<file path="config.mk">
export PLATFORM = asap7
export DESIGN_NAME = data_mem_block_mover_flat
export DESIGN_NICKNAME = d
export VERILOG_FILES = /design/src/rtl/data_mem_mover_pkg.sv /design/src/rtl/data_mem_block_mover_if.sv /design/src/rtl/mover_addr_gen.sv /design/src/rtl/data_mem_block_mover.sv /design/src/flat_wrapper.sv
export SDC_FILE = /design/constraint.sdc
export NUM_CORES = 1
export LEC_CHECK = 0
export BUFFER_PORTS_ARGS = -buffer_cell BUFx2_ASAP7_75t_R
export CAP_MARGIN = 40
export CORE_MARGIN = 1
export CORE_UTILIZATION = 41
export CORNER = BC
export CTS_CLUSTER_DIAMETER = 50
export CTS_CLUSTER_SIZE = 10
export DETAILED_ROUTE_END_ITERATION = 10
export GPL_TIMING_DRIVEN = 1
export MAX_ROUTING_LAYER = M5
export SETUP_SLACK_MARGIN = 5.0
export SLEW_MARGIN = 5
export SYNTH_ARGS = -nofsm -noshare
export SYNTH_HDL_FRONTEND = slang
export SYNTH_SLANG_ARGS = --single-unit
</file>
<file path="constraint.sdc">
# times in ps, capacitances in fF
create_clock -name Clk -period 540 [get_ports Clk]
set_input_delay 54 -clock Clk [delete_from_list [all_inputs] [get_ports Clk]]
set_output_delay 54 -clock Clk [all_outputs]
set_load 5 [all_outputs]
</file>
<file path="src/rtl/data_mem_mover_pkg.sv">
// data_mem_mover_pkg: shared constants and FSM encoding for the block mover.
// Optional checksum output is compiled in with MOVER_CHECKSUM_EN.
package data_mem_mover_pkg;

    localparam int DATA_W = 32;
    localparam int ADDR_W = 32;

    localparam logic MODE_COPY = 1'b0;
    localparam logic MODE_FILL = 1'b1;

    typedef enum logic [2:0] {
        IDLE   = 3'd0,
        CHECK  = 3'd1,
        RD     = 3'd2,
        WR     = 3'd3,
        FINISH = 3'd4
    } state_e;

endpackage

</file>
<file path="src/rtl/data_mem_block_mover_if.sv">
// data_mem_block_mover_if: word-addressed data memory port.
// Combinational read, posedge write; the mover is the master.
interface data_mem_block_mover_if;
    import data_mem_mover_pkg::*;

    logic [ADDR_W-1:0] mem_Address;
    logic [DATA_W-1:0] mem_WriteData;
    logic              mem_memWrite;
    logic [DATA_W-1:0] mem_ReadData;

    modport master (
        output mem_Address,
        output mem_WriteData,
        output mem_memWrite,
        input  mem_ReadData
    );

    modport slave (
        input  mem_Address,
        input  mem_WriteData,
        input  mem_memWrite,
        output mem_ReadData
    );

endinterface

</file>
<file path="src/rtl/mover_addr_gen.sv">
// mover_addr_gen: loadable up/down source/destination pointers
// plus the remaining-word counter for one mover command.
module mover_addr_gen
    import data_mem_mover_pkg::*;
#(
    parameter int LEN_W = 11
) (
    input  logic              clk_i,
    input  logic              rst_ni,
    input  logic              load_i,
    input  logic              step_i,
    input  logic              dir_i,
    input  logic [ADDR_W-1:0] src_i,
    input  logic [ADDR_W-1:0] dst_i,
    input  logic [LEN_W-1:0]  len_i,
    output logic [ADDR_W-1:0] src_ptr_o,
    output logic [ADDR_W-1:0] dst_ptr_o,
    output logic              last_o
);

    logic [ADDR_W-1:0] src_q, src_d;
    logic [ADDR_W-1:0] dst_q, dst_d;
    logic [LEN_W-1:0]  rem_q, rem_d;
    logic              dir_q, dir_d;
    logic [ADDR_W-1:0] span;

    // Offset of the last word; a descending walk starts there.
    assign span = ADDR_W'(len_i) - ADDR_W'(1);

    // Load start pointers or step them one word per write.
    always_comb begin
        src_d = src_q;
        dst_d = dst_q;
        rem_d = rem_q;
        dir_d = dir_q;
        if (load_i) begin
            dir_d = dir_i;
            rem_d = len_i;
            src_d = dir_i ? src_i + span : src_i;
            dst_d = dir_i ? dst_i + span : dst_i;
        end else if (step_i) begin
            rem_d = rem_q - LEN_W'(1);
            src_d = dir_q ? src_q - ADDR_W'(1) : src_q + ADDR_W'(1);
            dst_d = dir_q ? dst_q - ADDR_W'(1) : dst_q + ADDR_W'(1);
        end
    end

    // Pointer and counter registers.
    always_ff @(posedge clk_i or negedge rst_ni) begin
        if (!rst_ni) begin
            src_q <= '0;
            dst_q <= '0;
            rem_q <= '0;
            dir_q <= 1'b0;
        end else begin
            src_q <= src_d;
            dst_q <= dst_d;
            rem_q <= rem_d;
            dir_q <= dir_d;
        end
    end

    assign src_ptr_o = src_q;
    assign dst_ptr_o = dst_q;
    assign last_o    = (rem_q == LEN_W'(1));

endmodule

</file>
<file path="src/rtl/data_mem_block_mover.sv">
// data_mem_block_mover: memmove-style block COPY / constant FILL master.
// Define MOVER_CHECKSUM_EN to add the checksum output and its adder.
module data_mem_block_mover
    import data_mem_mover_pkg::*;
#(
    parameter int DEPTH = 1024,
    parameter int LEN_W = 11
) (
    input  logic              Clk,
    input  logic              Rst,
    input  logic              start,
    input  logic              mode,
    input  logic [ADDR_W-1:0] src_addr,
    input  logic [ADDR_W-1:0] dst_addr,
    input  logic [LEN_W-1:0]  length,
    input  logic [DATA_W-1:0] fill_data,
    output logic              busy,
    output logic              done,
    output logic              err,
`ifdef MOVER_CHECKSUM_EN
    output logic [DATA_W-1:0] checksum,
`endif
    data_mem_block_mover_if.master mem
);

    localparam logic [2:0] S_IDLE   = IDLE;
    localparam logic [2:0] S_CHECK  = CHECK;
    localparam logic [2:0] S_RD     = RD;
    localparam logic [2:0] S_WR     = WR;
    localparam logic [2:0] S_FINISH = FINISH;

    localparam logic [ADDR_W:0] LIMIT = {1'b0, ADDR_W'(DEPTH)};

    logic [2:0]        state_q, state_d;
    logic              mode_q;
    logic [ADDR_W-1:0] src_q;
    logic [ADDR_W-1:0] dst_q;
    logic [LEN_W-1:0]  len_q;
    logic [DATA_W-1:0] fill_q;
    logic [DATA_W-1:0] rdata_q;
    logic              err_q;

    logic              accept;
    logic              dir;
    logic              range_err;
    logic [ADDR_W:0]   src_end;
    logic [ADDR_W:0]   dst_end;
    logic [ADDR_W-1:0] src_ptr;
    logic [ADDR_W-1:0] dst_ptr;
    logic              last;
    logic              st_rd;
    logic              st_wr;
    logic [DATA_W-1:0] wdata;

    assign accept = (state_q == S_IDLE) && start;
    assign st_rd  = (state_q == S_RD);
    assign st_wr  = (state_q == S_WR);

    // Descend only for a copy whose destination is above the source.
    assign dir = (mode == MODE_COPY) && (dst_addr > src_addr);

    // One bit wider than an address so the end sums cannot wrap.
    assign src_end = {1'b0, src_q} + {1'b0, ADDR_W'(len_q)};
    assign dst_end = {1'b0, dst_q} + {1'b0, ADDR_W'(len_q)};

    assign range_err = (dst_end > LIMIT) ||
                       ((mode_q == MODE_COPY) && (src_end > LIMIT));

    assign wdata = (mode_q == MODE_FILL) ? fill_q : rdata_q;

    mover_addr_gen #(
        .LEN_W (LEN_W)
    ) u_addr_gen (
        .clk_i     (Clk),
        .rst_ni    (Rst),
        .load_i    (accept),
        .step_i    (st_wr),
        .dir_i     (dir),
        .src_i     (src_addr),
        .dst_i     (dst_addr),
        .len_i     (length),
        .src_ptr_o (src_ptr),
        .dst_ptr_o (dst_ptr),
        .last_o    (last)
    );

    // Next-state logic for the command sequencer.
    always_comb begin
        state_d = state_q;
        unique case (state_q)
            S_IDLE: begin
                if (start) state_d = S_CHECK;
            end
            S_CHECK: begin
                if (range_err || (len_q == '0)) state_d = S_FINISH;
                else if (mode_q == MODE_COPY)   state_d = S_RD;
                else                            state_d = S_WR;
            end
            S_RD: begin
                state_d = S_WR;
            end
            S_WR: begin
                if (last)                     state_d = S_FINISH;
                else if (mode_q == MODE_COPY) state_d = S_RD;
                else                          state_d = S_WR;
            end
            S_FINISH: begin
                state_d = S_IDLE;
            end
            default: begin
                state_d = S_IDLE;
            end
        endcase
    end

    // State, latched command, read capture and error flag.
    always_ff @(posedge Clk or negedge Rst) begin
        if (!Rst) begin
            state_q <= S_IDLE;
            mode_q  <= MODE_COPY;
            src_q   <= '0;
            dst_q   <= '0;
            len_q   <= '0;
            fill_q  <= '0;
            rdata_q <= '0;
            err_q   <= 1'b0;
        end else begin
            state_q <= state_d;
            if (accept) begin
                mode_q <= mode;
                src_q  <= src_addr;
                dst_q  <= dst_addr;
                len_q  <= length;
                fill_q <= fill_data;
                err_q  <= 1'b0;
            end
            if ((state_q == S_CHECK) && range_err) begin
                err_q <= 1'b1;
            end
            if (st_rd) begin
                rdata_q <= mem.mem_ReadData;
            end
        end
    end

`ifdef MOVER_CHECKSUM_EN
    logic [DATA_W-1:0] csum_q;

    // Running sum of the words written by the current command.
    always_ff @(posedge Clk or negedge Rst) begin
        if (!Rst) begin
            csum_q <= '0;
        end else if (accept) begin
            csum_q <= '0;
        end else if (st_wr) begin
            csum_q <= csum_q + wdata;
        end
    end

    assign checksum = csum_q;
`endif

    // Memory pins decoded from state and registered pointers only.
    always_comb begin
        mem.mem_Address   = '0;
        mem.mem_WriteData = '0;
        mem.mem_memWrite  = 1'b0;
        unique case (1'b1)
            st_rd: begin
                mem.mem_Address = src_ptr;
            end
            st_wr: begin
                mem.mem_Address   = dst_ptr;
                mem.mem_WriteData = wdata;
                mem.mem_memWrite  = 1'b1;
            end
            default: begin
            end
        endcase
    end

    assign busy = (state_q != S_IDLE);
    assign done = (state_q == S_FINISH);
    assign err  = err_q;

endmodule

</file>
<file path="src/flat_wrapper.sv">
// flat-port wrapper written by rule: the top's interface ports become plain ports
module data_mem_block_mover_flat import data_mem_mover_pkg::*;
#(
    parameter int DEPTH = 1024,
    parameter int LEN_W = 11
)
  (Clk, Rst, start, mode, src_addr, dst_addr, length, fill_data, busy, done, err, mem_mem_Address, mem_mem_WriteData, mem_mem_memWrite, mem_mem_ReadData);
  data_mem_block_mover_if mem_i ();
  input  logic Clk;
  input  logic Rst;
  input  logic start;
  input  logic mode;
  input  logic [ADDR_W-1:0] src_addr;
  input  logic [ADDR_W-1:0] dst_addr;
  input  logic [LEN_W-1:0] length;
  input  logic [DATA_W-1:0] fill_data;
  output logic busy;
  output logic done;
  output logic err;
  output wire logic [$bits(mem_i.mem_Address)-1:0] mem_mem_Address;
  output wire logic [$bits(mem_i.mem_WriteData)-1:0] mem_mem_WriteData;
  output wire logic [$bits(mem_i.mem_memWrite)-1:0] mem_mem_memWrite;
  input wire logic [$bits(mem_i.mem_ReadData)-1:0] mem_mem_ReadData;
  assign mem_mem_Address = mem_i.mem_Address;
  assign mem_mem_WriteData = mem_i.mem_WriteData;
  assign mem_mem_memWrite = mem_i.mem_memWrite;
  assign mem_i.mem_ReadData = mem_mem_ReadData;
  data_mem_block_mover #(.DEPTH(DEPTH), .LEN_W(LEN_W)) u_core (.Clk(Clk), .Rst(Rst), .start(start), .mode(mode), .src_addr(src_addr), .dst_addr(dst_addr), .length(length), .fill_data(fill_data), .busy(busy), .done(done), .err(err), .mem(mem_i));
endmodule
</file>
==> results of run 1 <==
-- through the flow --
stage / std cells / power, W / hold WS [ps] / setup slack, ps
2_1_floorplan: 2807 / 0.00206 / 37.1 / 82.7
3_3_place_gp: 3044 / 0.00219 / 42.7 / 78.3
3_5_place_dp: 3046 / 0.00220 / 43.1 / 74.4
4_1_cts: 3166 / 0.00290 / 0.0152 / 108
5_1_grt: 3168 / 0.00300 / 0.256 / 82.2
6_report: 3168 / 0.00290 / 3.03 / 96.2
-- cell usage in the layout, fill, tap and decap left out, types with 65 or more instances in the layout --
cell,instances
AND2x2,152
AND3x1,127
AND4x1,78
AO21x1,317
BUFx2,304
DFFASRHQNx1,220
INVx1,190
NAND2x1,95
NOR2x1,147
OA211x2,73
OA21x2,103
OR3x1,96
OR4x1,65
TIEHIx1,220
XNOR2x2,159
-- cell families after synthesis --
kind of cell	Yosys count	synth area share [%]
AND/OR/NAND/NOR	924	27.2
adder cells (fa/ha/maj)	25	1.11
XOR/XNOR	198	9.89
AO/OA/AOI/OAI	775	27.1
buffers and inverters	445	8.70
flip-flops	220	26.0
other	1	0.0136
-- worst max-delay path by stage --
| stage | to | slack [ps] |
|---|---|---|
| after floorplan | u_core.u_addr_gen.dst_ptr_o[30] | 83 |
| after global placement | u_core.u_addr_gen.dst_ptr_o[29] | 78 |
| after detailed placement | u_core.u_addr_gen.dst_ptr_o[29] | 74 |
| after CTS | u_core.u_addr_gen.dst_ptr_o[30] | 108 |
| after global routing | mem_mem_WriteData[0] | 82 |
| final | mem_mem_Address[0] | 96 |
-- worst reg2reg max path: stages, from the launching register on --
cell and delay, ps:
DFFASRHQNx1 59, INVx1 28, FAx1 43, OR4x1 41
OR5x1 46, AO222x2 39, OA21x2 21, AOI221x1 28
NAND2x1 13, OR5x1 35, NAND2x1 11, XNOR2x2 21
AO32x1 17, OR2x2 15
-- flip-flops by register name (all words and copies together), names as in the netlist --
signal,count
u_core.fill_q,32
u_core.u_addr_gen.rem_q,11
u_core.len_q,11
u_core.err,1
u_core.dst_q,32
u_core.src_q,32
u_core.rdata_q,32
u_core.state_q,3
u_core.u_addr_gen.dst_ptr_o,32
u_core.u_addr_gen.src_ptr_o,32
u_core.u_addr_gen.dir_q,1
u_core.mode_q,1
-- layout make-up --
type	count	area [sq um]	share of cell area (%)
clock buffer	25	7.58	2.15
clock inverter	1	0.437	0.124
inverter	193	8.49	2.41
multi-input combinational	1922	210	59.5
sequential	220	83.4	23.6
tap	258	7.52	2.13
tie	220	9.62	2.73
timing repair buffer	329	25.6	7.27
-- metal layers --
layer / share of wire, % / up-vias / GRT usage, % / routed length [um]
M1: - / 9621 / - / -
M2: 40 / 15100 / 30.3 / 3690
M3: 47 / 1938 / 23.6 / 4370
M4: 12 / 158 / 2.90 / 1080
M5: 2.1 / 0 / 1.64 / 198
M6: 0 / 0 / - / 0
M7: 0 / - / - / 0
-- power by group through the flow --
stage / clock network, W / registers (W) / logic (W)
2_1_floorplan: 0 / 0.000803 / 0.00126
3_3_place_gp: 0 / 0.000970 / 0.00122
3_5_place_dp: 0 / 0.000975 / 0.00123
4_1_cts: 0.000686 / 0.000966 / 0.00125
5_1_grt: 0.000709 / 0.000981 / 0.00131
6_report: 0.000675 / 0.000969 / 0.00126
==> metrics.md, run 1 <==
| Metric | Value |
|---|---|
| Synth Instances | `around 2,600` |
| Pleak | `roughly 210 nW` |
| Ant. Diodes | `0` |
| Pwr Density | `8230 mW/mm^2` |
| Status | `complete, no violations` |
| FF+latch count, synth | `220` |
| Final setup viols | `0` |
| Dpl cell area | `about 340 sq um` |
| CTS tree | `done` |
| GRT Util Overall | `between 15 and 20%` |
| Largest net degree at the start of global routing | `between 90 and 100` |
| Final clock skew | `7.66 ps` |
| Fill cell count | `about 3,900` |
| Critical Path Sink Type | `output port` |
| Switch share | `approximately two fifths` |
| Buf+Inv Stages, Crit Path | `4` |
| Unrepaired setup endpoints after global routing | `false` |
| Vias per Instance | `about 8.5` |
| VDD IR max | `between 0.004 and 0.005 V` |
| Num rows | `between 100 and 150` |
| Critical-path maximum fanout | `54` |
| First-pass GRT wire length | `roughly 14,000 um` |
| F_max | `between 2000 and 2500 MHz` |
| Logic gate share of total power | `roughly 43%` |
| Drt drc | `0` |
| R2R depth | `13` |
| Detailed Route Iter0 Violations | `~800` |
| Max cap viols | `0` |
| Kind of critical path | `reg -> out` |
| Final hold viol count | `0` |
| Vias | `approximately 27,000` |
| Die area | `about 900 sq um` |
| Register-to-register setup slack | `~110 ps` |
| Most used DFF post-synth | `DFFASRHQNx1` |
| Arrival time worst endpoint | `390 ps` |
| Cell taking the most area after synthesis | `DFFASRHQNx1` |
| Asr flop ratio synth | `100%` |
| CP startpoint | `u_core.state_q[2]` |
| NetSw | `0.00115 W` |
| Die X | `between 20 and 30 um` |
| Clock transition at path regs | `just over 9 ps` |
| Total grt overflow | `0` |
| Average routed wire per standard cell | `between 2 and 3 um` |
| Slowest CP cell | `INVx2` |
| Number of setup buffers added after CTS | `0` |
| Hold crit path type | `in -> async` |
| Num ports | `roughly 210` |
| Post-layout min period | `between 400 and 500 ps` |
| Core area | `between 700 and 800 sq um` |
| Max Slew Vio Count | `0` |
| Routed wire length | `9340 um` |
| Register share of total power | `33.4%` |
| Vias in the first global route | `23,000` |
| Worst path cell trace | `INVx1, OR3x2, INVx2, BUFx6f, AO22x1, BUFx2` |
| ANT nets after route | `0` |
| Final period util | `slightly above 80%` |
| H-tree Lvls | `1` |
| Post-CTS Hold Fix Bufs | `94` |
| Nets | `around 3,000` |
| Rel. slew slack | `between 20% and 30%` |
| Share of the yosys chip area belonging to registers | `between 20 and 30%` |
| Syn_area_per_cell | `~0.12 sq um` |
| Number of CTS-inserted buffers | `25` |
| Slew of the pin with the lowest slew margin | `~230 ps` |
| Clk Latency, worst-skew pair | `between 70 and 80 ps` |
| Chip Height | `30.0 um` |
| Synth top area share | `around a quarter` |
| RD Place Congestion | `approximately 0.67` |
| Post_cts resized | `0` |
| Synth area leaders | `DFFASRHQNx1 (26%), AO21x1 (8.6%), XNOR2x2 (7.9%), BUFx2 (5.2%), AND2x2 (4.1%)` |
| End-of-flow core utilization | `between 40 and 50%` |
| Final instance area | `roughly 350 sq um` |
| DR pass1 iterations | `4` |
| R2r startpoint | `u_core.u_addr_gen.dst_ptr_o[0]` |
| Top delay family on crit path | `buffers and inverters` |
| Synth cell count leaders | `AO21x1 (317), BUFx2 (229), DFFASRHQNx1 (220)` |
| Setup TNS | `0 ps` |
| Internal power | `around 0.0018 W` |
| Proportion of layout cells with a drive suffix above 1 | `35.5%` |
| Post-synth cell types | `52` |
| DP Wirelength | `slightly below 7000 um` |
| Reg2Reg Capture Point | `u_core.u_addr_gen.dst_ptr_o[30]` |
| Most frequent cell after synthesis | `AO21x1` |
| Type of origin of the critical path | `register` |
| Port-buffer cells | `210` |
| CP required | `slightly below 500 ps` |
| Clock share of power | `a little under a quarter` |
| Clk buf depth | `3` |
| Area growth from synthesis to layout | `9.78%` |
| Cell area after synthesis | `321 sq um` |
| Crit path depth | `6` |
| Root buf cell | `BUFx8` |
| Initial Utilization | `a little over 40%` |
| Worst path max stage delay | `~67 ps` |
| YS warnings | `1` |
| Clock sinks | `220` |
Power figures use the tool's default switching activity.
==> run 2, diff against run 1 <==
clock period = 400 ps   (was 540 ps; I/O delays follow)
==> run 2 against run 1 <==
Net effect: sequential power increased by 26%; non-clock buffer count rose by 276; count of clock-buffer cells in the layout stayed put; total power increased by 40%; via count grew 5.1%; routed wire length increased by 3.2%; cell area up 6.5%; cell count increased by 8.7%; largest power group unchanged.
==> metrics.md, run 2 (same netlist as run 1, synthesis figures left out) <==
| Metric | Value |
|---|---|
| Commonest non-fill, non-tap cells in the layout | `BUFx2 (418), AO21x1 (317), DFFASRHQNx1 (220), TIEHIx1 (220), INVx1 (187)` |
| Number of CTS-inserted buffers | `25` |
| Top delay family on crit path | `compound AO/OA/AOI/OAI gates` |
| Unrepaired setup endpoints after global routing | `false` |
| Type of origin of the critical path | `register` |
| Placed cell count | `about 3,200` |
| Clock sinks | `220` |
| Hold crit path type | `in -> reg` |
| Rel. slew slack | `between 40% and 50%` |
| Final hold viol count | `0` |
| GRT Util Overall | `16.2%` |
| Most used cell, CP | `AO21x1` |
| Root buf cell | `BUFx8` |
| H-tree Lvls | `1` |
| Vias | `28,100` |
| Length of routed M4 wiring | `around 1100 um` |
| Vias per Instance | `between 8 and 9` |
| First-pass GRT wire length | `between 10,000 and 15,000 um` |
| Num ports | `between 200 and 250` |
| Chip Height | `around 30 um` |
| CTS tree | `done` |
| Register share of total power | `29.9%` |
| Slowest CP cell | `BUFx3` |
| Slew of the pin with the lowest slew margin | `about 170 ps` |
| Final clock skew | `about 7.6 ps` |
| Proportion of layout cells with a drive suffix above 1 | `approximately two fifths` |
| Switch share | `about two fifths` |
| Ant. Diodes | `0` |
| NetSw | `0.00160 W` |
| Die X | `30.0 um` |
| Final period util | `96.2%` |
| Detailed Route Iter0 Violations | `approximately 850` |
| Num rows | `103` |
| Drt drc | `0` |
| Total grt overflow | `0` |
| R2r startpoint | `u_core.u_addr_gen.dir_q` |
| Kind of critical path | `reg -> reg` |
| Final setup viols | `0` |
| Post-route insts no fill | `~3,400` |
| CP startpoint | `u_core.u_addr_gen.dir_q` |
| Wire length on M3 | `4590 um` |
| DR pass1 iterations | `4` |
| Routed wire length | `9640 um` |
| Vias in the first global route | `24,700` |
| Average routed wire per standard cell | `2.80 um` |
| Worst path cell trace | `BUFx6f, BUFx3, AO21x1, OA211x2, OR5x1, OA221x2, OR4x1, AO21x1, XOR2x2, AO21x1` |
| Hold Startpoint | `fill_data[2]` |
| Initial Utilization | `between 40% and 50%` |
| Arrival time worst endpoint | `about 440 ps` |
| VDD IR max | `about 0.0047 V` |
| Die area | `900 sq um` |
| Most common cell after layout, fill and taps aside | `BUFx2` |
| Internal power | `between 0.002 and 0.0025 W` |
| Max cap viols | `0` |
| F_max | `roughly 2600 MHz` |
| Critical Path Sink Type | `register` |
| Total power | `~0.0041 W` |
| Post-layout min period | `385 ps` |
| Clk buf depth | `3` |
| Dpl cell area | `352 sq um` |
| Worst path max stage delay | `just over 50 ps` |
| ANT nets after route | `0` |
| Status | `complete, no violations` |
| Port-buffer cells | `210` |
| Wl on M2 | `between 3000 and 4000 um` |
| Max Slew Vio Count | `0` |
| Clk Latency, worst-skew pair | `74 ps` |
| Clock share of power | `about 22%` |
| Pwr Density | `about 11,000 mW/mm^2` |
| DP Wirelength | `between 7000 and 8000 um` |
| Clock transition at path regs | `between 9 and 10 ps` |
| Core area | `slightly below 800 sq um` |
| Logic gate share of total power | `47.8%` |
| CP required | `456 ps` |
| Buf+Inv Stages, Crit Path | `2` |
| Largest net degree at the start of global routing | `93` |
| Pleak | `224 nW` |
| Critical-path maximum fanout | `47` |
| RD Place Congestion | `~0.67` |
| Nets | `around 3,300` |
| Final instance area | `~380 sq um` |
| Area growth from synthesis to layout | `16.9%` |
## run 2: metal layers
| metal | track usage, % | up-vias | part of all wire (%) |
|---|---|---|---|
| M4 | 3.05 | 167 | 12 |
| M6 | - | 0 | 0 |
| M7 | - | - | 0 |
| M5 | 1.66 | 0 | 2.1 |
| M2 | 30.7 | 15800 | 39 |
| M3 | 25.0 | 2008 | 48 |
| M1 | - | 10200 | - |
## run 2: timing repair
action / CTS / global route
endpoints found under the hold margin: 118 / 26
gates resized for setup: 0 / 1
endpoints found under the setup margin: 0 / 1
setup buffers: 0 / 1
hold buffers: 206 / 3
## run 2: per-stage QoR
stage / TNS [ps] / setup slack, ps / hold slack [ps] / util, %
finish: 0 / 15.3 / 3.94 / 48.4
global route: 0 / 5.80 / 0.585 / 48.4
CTS: 0 / 13.2 / 0.0113 / 48.3
detailed placement: -8.96 / -3.61 / 42.6 / 45.3
global placement: -4.59 / -2.89 / 43.1 / 45.3
floorplan: -13.3 / -13.3 / 23.1 / -
## run 2: cell type report
class / instances / area [sq um]
multi-input cells: 1922 / 210
repair buffers: 605 / 48.5
clock buffers: 25 / 7.58
tie cells: 220 / 9.62
inverters: 193 / 8.59
flip-flops and latches: 220 / 83.4
well taps: 258 / 7.52
fillers: 4011 / 401
clock inverters: 1 / 0.437
## run 2: worst register-to-register path, stage delays in order (launching register included)
cell and delay, ps:
DFFASRHQNx1 50, BUFx6f 30, BUFx3 64, AO21x1 40
OA211x2 30, OR5x1 39, OA221x2 30, OR4x1 28
AO21x1 16, XOR2x2 26, AO21x1 14
## run 2: worst paths after layout
kind	end	slack [ps]	cells after the start
worst max-delay path	u_core.u_addr_gen.src_ptr_o[25]	15	10
min in group asynchronous	u_core.rdata_q[29]	11	4
worst min-delay path	u_core.fill_q[2]	4	4
worst max register to register	u_core.u_addr_gen.src_ptr_o[25]	15	10
max in group asynchronous	u_core.rdata_q[22]	259	6
worst min register to register	u_core.err	42	1
## run 2: power by group through the flow
| stage | clock network (W) | registers, W | logic, W |
|---|---|---|---|
| after floorplan | 0 | 0.00108 | 0.00171 |
| after global routing | 0.000953 | 0.00123 | 0.00201 |
| final | 0.000909 | 0.00122 | 0.00195 |
| after global placement | 0 | 0.00122 | 0.00185 |
| after CTS | 0.000922 | 0.00121 | 0.00193 |
| after detailed placement | 0 | 0.00122 | 0.00186 |
==> run 3, diff against run 2 <==
PLACE_DENSITY = 0.73   (was not set)
clock period = 340 ps   (was 400 ps; I/O delays follow)
==> run 3 against run 2 <==
Net effect: the flow now finishes with violations (negative setup slack); first-iteration DRC count increased by 2.6%; routed wire length fell by 0.65%; sequential share of layout area fell by 1.5 points; global-route usage is 0.12 points lower; largest cell class unchanged; largest power group unchanged.
==> metrics.md, run 3 (same netlist as run 1, synthesis figures left out) <==
| Metric | Value |
|---|---|
| Chip Height | `30.0 um` |
| Clk Latency, worst-skew pair | `between 70 and 80 ps` |
| Most common cell after layout, fill and taps aside | `BUFx2` |
| H-tree Lvls | `1` |
| Vias | `a little under 30,000` |
| Type of origin of the critical path | `register` |
| Die X | `~30 um` |
| Clk buf depth | `3` |
| Hold-critical path depth | `4` |
| Slowest CP cell | `DFFASRHQNx1` |
| Port-buffer cells | `210` |
| Vias in the first global route | `between 20,000 and 30,000` |
| Num rows | `approximately 100` |
| Nets | `3,607` |
| Unrepaired setup endpoints after global routing | `true` |
| Die area | `roughly 900 sq um` |
| Detailed Route Iter0 Violations | `870` |
| Rel. slew slack | `46.6%` |
| DP Wirelength | `7070 um` |
| Critical Path Sink Type | `register` |
| Vias per Instance | `7.80` |
| Total grt overflow | `0` |
| Post-layout min period | `between 300 and 400 ps` |
| Buf+Inv Stages, Crit Path | `1` |
| Max cap viols | `0` |
| Total power | `between 0.005 and 0.006 W` |
| Status | `finished, violations left` |
| RD Place Congestion | `approximately 0.67` |
| Proportion of layout cells with a drive suffix above 1 | `between 40 and 50%` |
| Slew of the pin with the lowest slew margin | `around 170 ps` |
| VDD IR max | `0.00662 V` |
| Top delay family on crit path | `simple AND/OR/NAND/NOR gates` |
| Num ports | `~210` |
| Commonest non-fill, non-tap cells in the layout | `BUFx2 (464), BUFx3 (367), AO21x1 (314), DFFASRHQNx1 (220), TIEHIx1 (220)` |
| Final setup viols | `14` |
| Arrival time worst endpoint | `a little over 400 ps` |
| Initial Utilization | `about 41%` |
| ANT nets after route | `0` |
| Area growth from synthesis to layout | `25.1%` |
| Drt drc | `0` |
| DR pass1 iterations | `6` |
| Core area | `776 sq um` |
| Average routed wire per standard cell | `2.58 um` |
| Dpl cell area | `between 300 and 400 sq um` |
| Worst path cell trace | `INVx2, FAx1, OR4x1, OR5x1, AO222x2, OA21x2, AOI221x1, NAND2x1, OR5x1, NAND2x1, XNOR2x2, AO32x1, OR2x2` |
| CTS tree | `done` |
| Pleak | `249 nW` |
| Worst path max stage delay | `~46 ps` |
| F_max | `around 2800 MHz` |
| R2R depth | `13` |
| Max Slew Vio Count | `0` |
| Final instance area | `402 sq um` |
| Final hold viol count | `0` |
| First-pass GRT wire length | `around 14,000 um` |
| Root buf cell | `BUFx8` |
| Fill cell count | `4,021` |
| Ant. Diodes | `0` |
| Final clock skew | `9.36 ps` |
| Pwr Density | `12,800 mW/mm^2` |
| Worst Setup Slack, final | `-19.0 ps` |
| CP required | `a little under 400 ps` |
| Clock transition at path regs | `between 10 and 15 ps` |
| Kind of critical path | `reg -> reg` |
| Crit path depth | `13` |
| Hold crit path type | `in -> reg` |
| Number of CTS-inserted buffers | `25` |
| Critical-path maximum fanout | `3` |
| Routed wire length | `between 9000 and 10,000 um` |
| Largest net degree at the start of global routing | `between 60 and 70` |
| Clock sinks | `220` |
| Final period util | `106%` |
| GRT Util Overall | `16.1%` |
| Violated checks | `negative setup slack` |
## run 3: final timing paths
check / to / start / slack (ps)
max: u_core.u_addr_gen.dst_ptr_o[30] / u_core.u_addr_gen.dir_q / -19
min: u_core.len_q[6] / length[6] / 4
max reg2reg: u_core.u_addr_gen.dst_ptr_o[30] / u_core.u_addr_gen.dir_q / -19
min reg2reg: u_core.err / u_core.err / 40
max in group asynchronous: u_core.fill_q[6] / Rst / 249
min in group asynchronous: u_core.state_q[2] / Rst / 11
## run 3: worst min-delay path, cell delays in order
cell and delay, ps:
BUFx2 11, BUFx2 14, BUFx3 14, AO21x1 15
## run 3: through the flow
stage / util (%) / TNS [ps] / hold slack [ps] / worst slack (ps) / cells
5_1_grt: 51.8 / -199 / 0.625 / -26.0 / 3717
6_report: 51.8 / -106 / 4.25 / -19.0 / 3717
2_1_floorplan: - / -997 / 17.1 / -72.9 / 2807
3_5_place_dp: 47.5 / -2005 / 39.7 / -61.9 / 3387
3_3_place_gp: 47.5 / -1968 / 38.7 / -60.6 / 3387
4_1_cts: 51.3 / -83.4 / 0.135 / -18.1 / 3686
## run 3: per-layer routing
| layer | global-route usage, % | vias to the layer above | wire [um] |
|---|---|---|---|
| M7 | - | - | 0 |
| M6 | - | 0 | 0 |
| M5 | 2.00 | 0 | 227 |
| M4 | 2.82 | 176 | 1270 |
| M3 | 25.9 | 2166 | 4760 |
| M2 | 29.1 | 15900 | 3310 |
| M1 | - | 10700 | - |
## run 3: final cells by class
class                           count  area [sq um]  share of cell area [%]
Inverter                          193          8.66                    2.15
Timing Repair Buffer              878          73.2                    18.2
Clock inverter                      1         0.437                   0.109
Multi-Input combinational cell   1922           212                    52.6
Tie cell                          220          9.62                    2.39
Sequential cell                   220          83.4                    20.7
Tap cell                          258          7.52                    1.87
Clock buffer                       25          7.58                    1.89
## run 3: what timing repair did
action,4_1_cts,5_1_grt
pin swaps,60,56
endpoints found under the setup margin,28,70
resized for setup,20,24
cloned,0,2
endpoints found under the hold margin,184,1
setup buffers,19,30
hold buffers,256,1
## run 3: power breakdown
| group | internal [W] | total (W) | switching, W |
|---|---|---|---|
| sequential | 0.00108 | 0.00136 | 0.000277 |
| clock | 0.000645 | 0.00108 | 0.000431 |
| combinational | 0.00145 | 0.00269 | 0.00125 |
| total | 0.00317 | 0.00513 | 0.00195 |
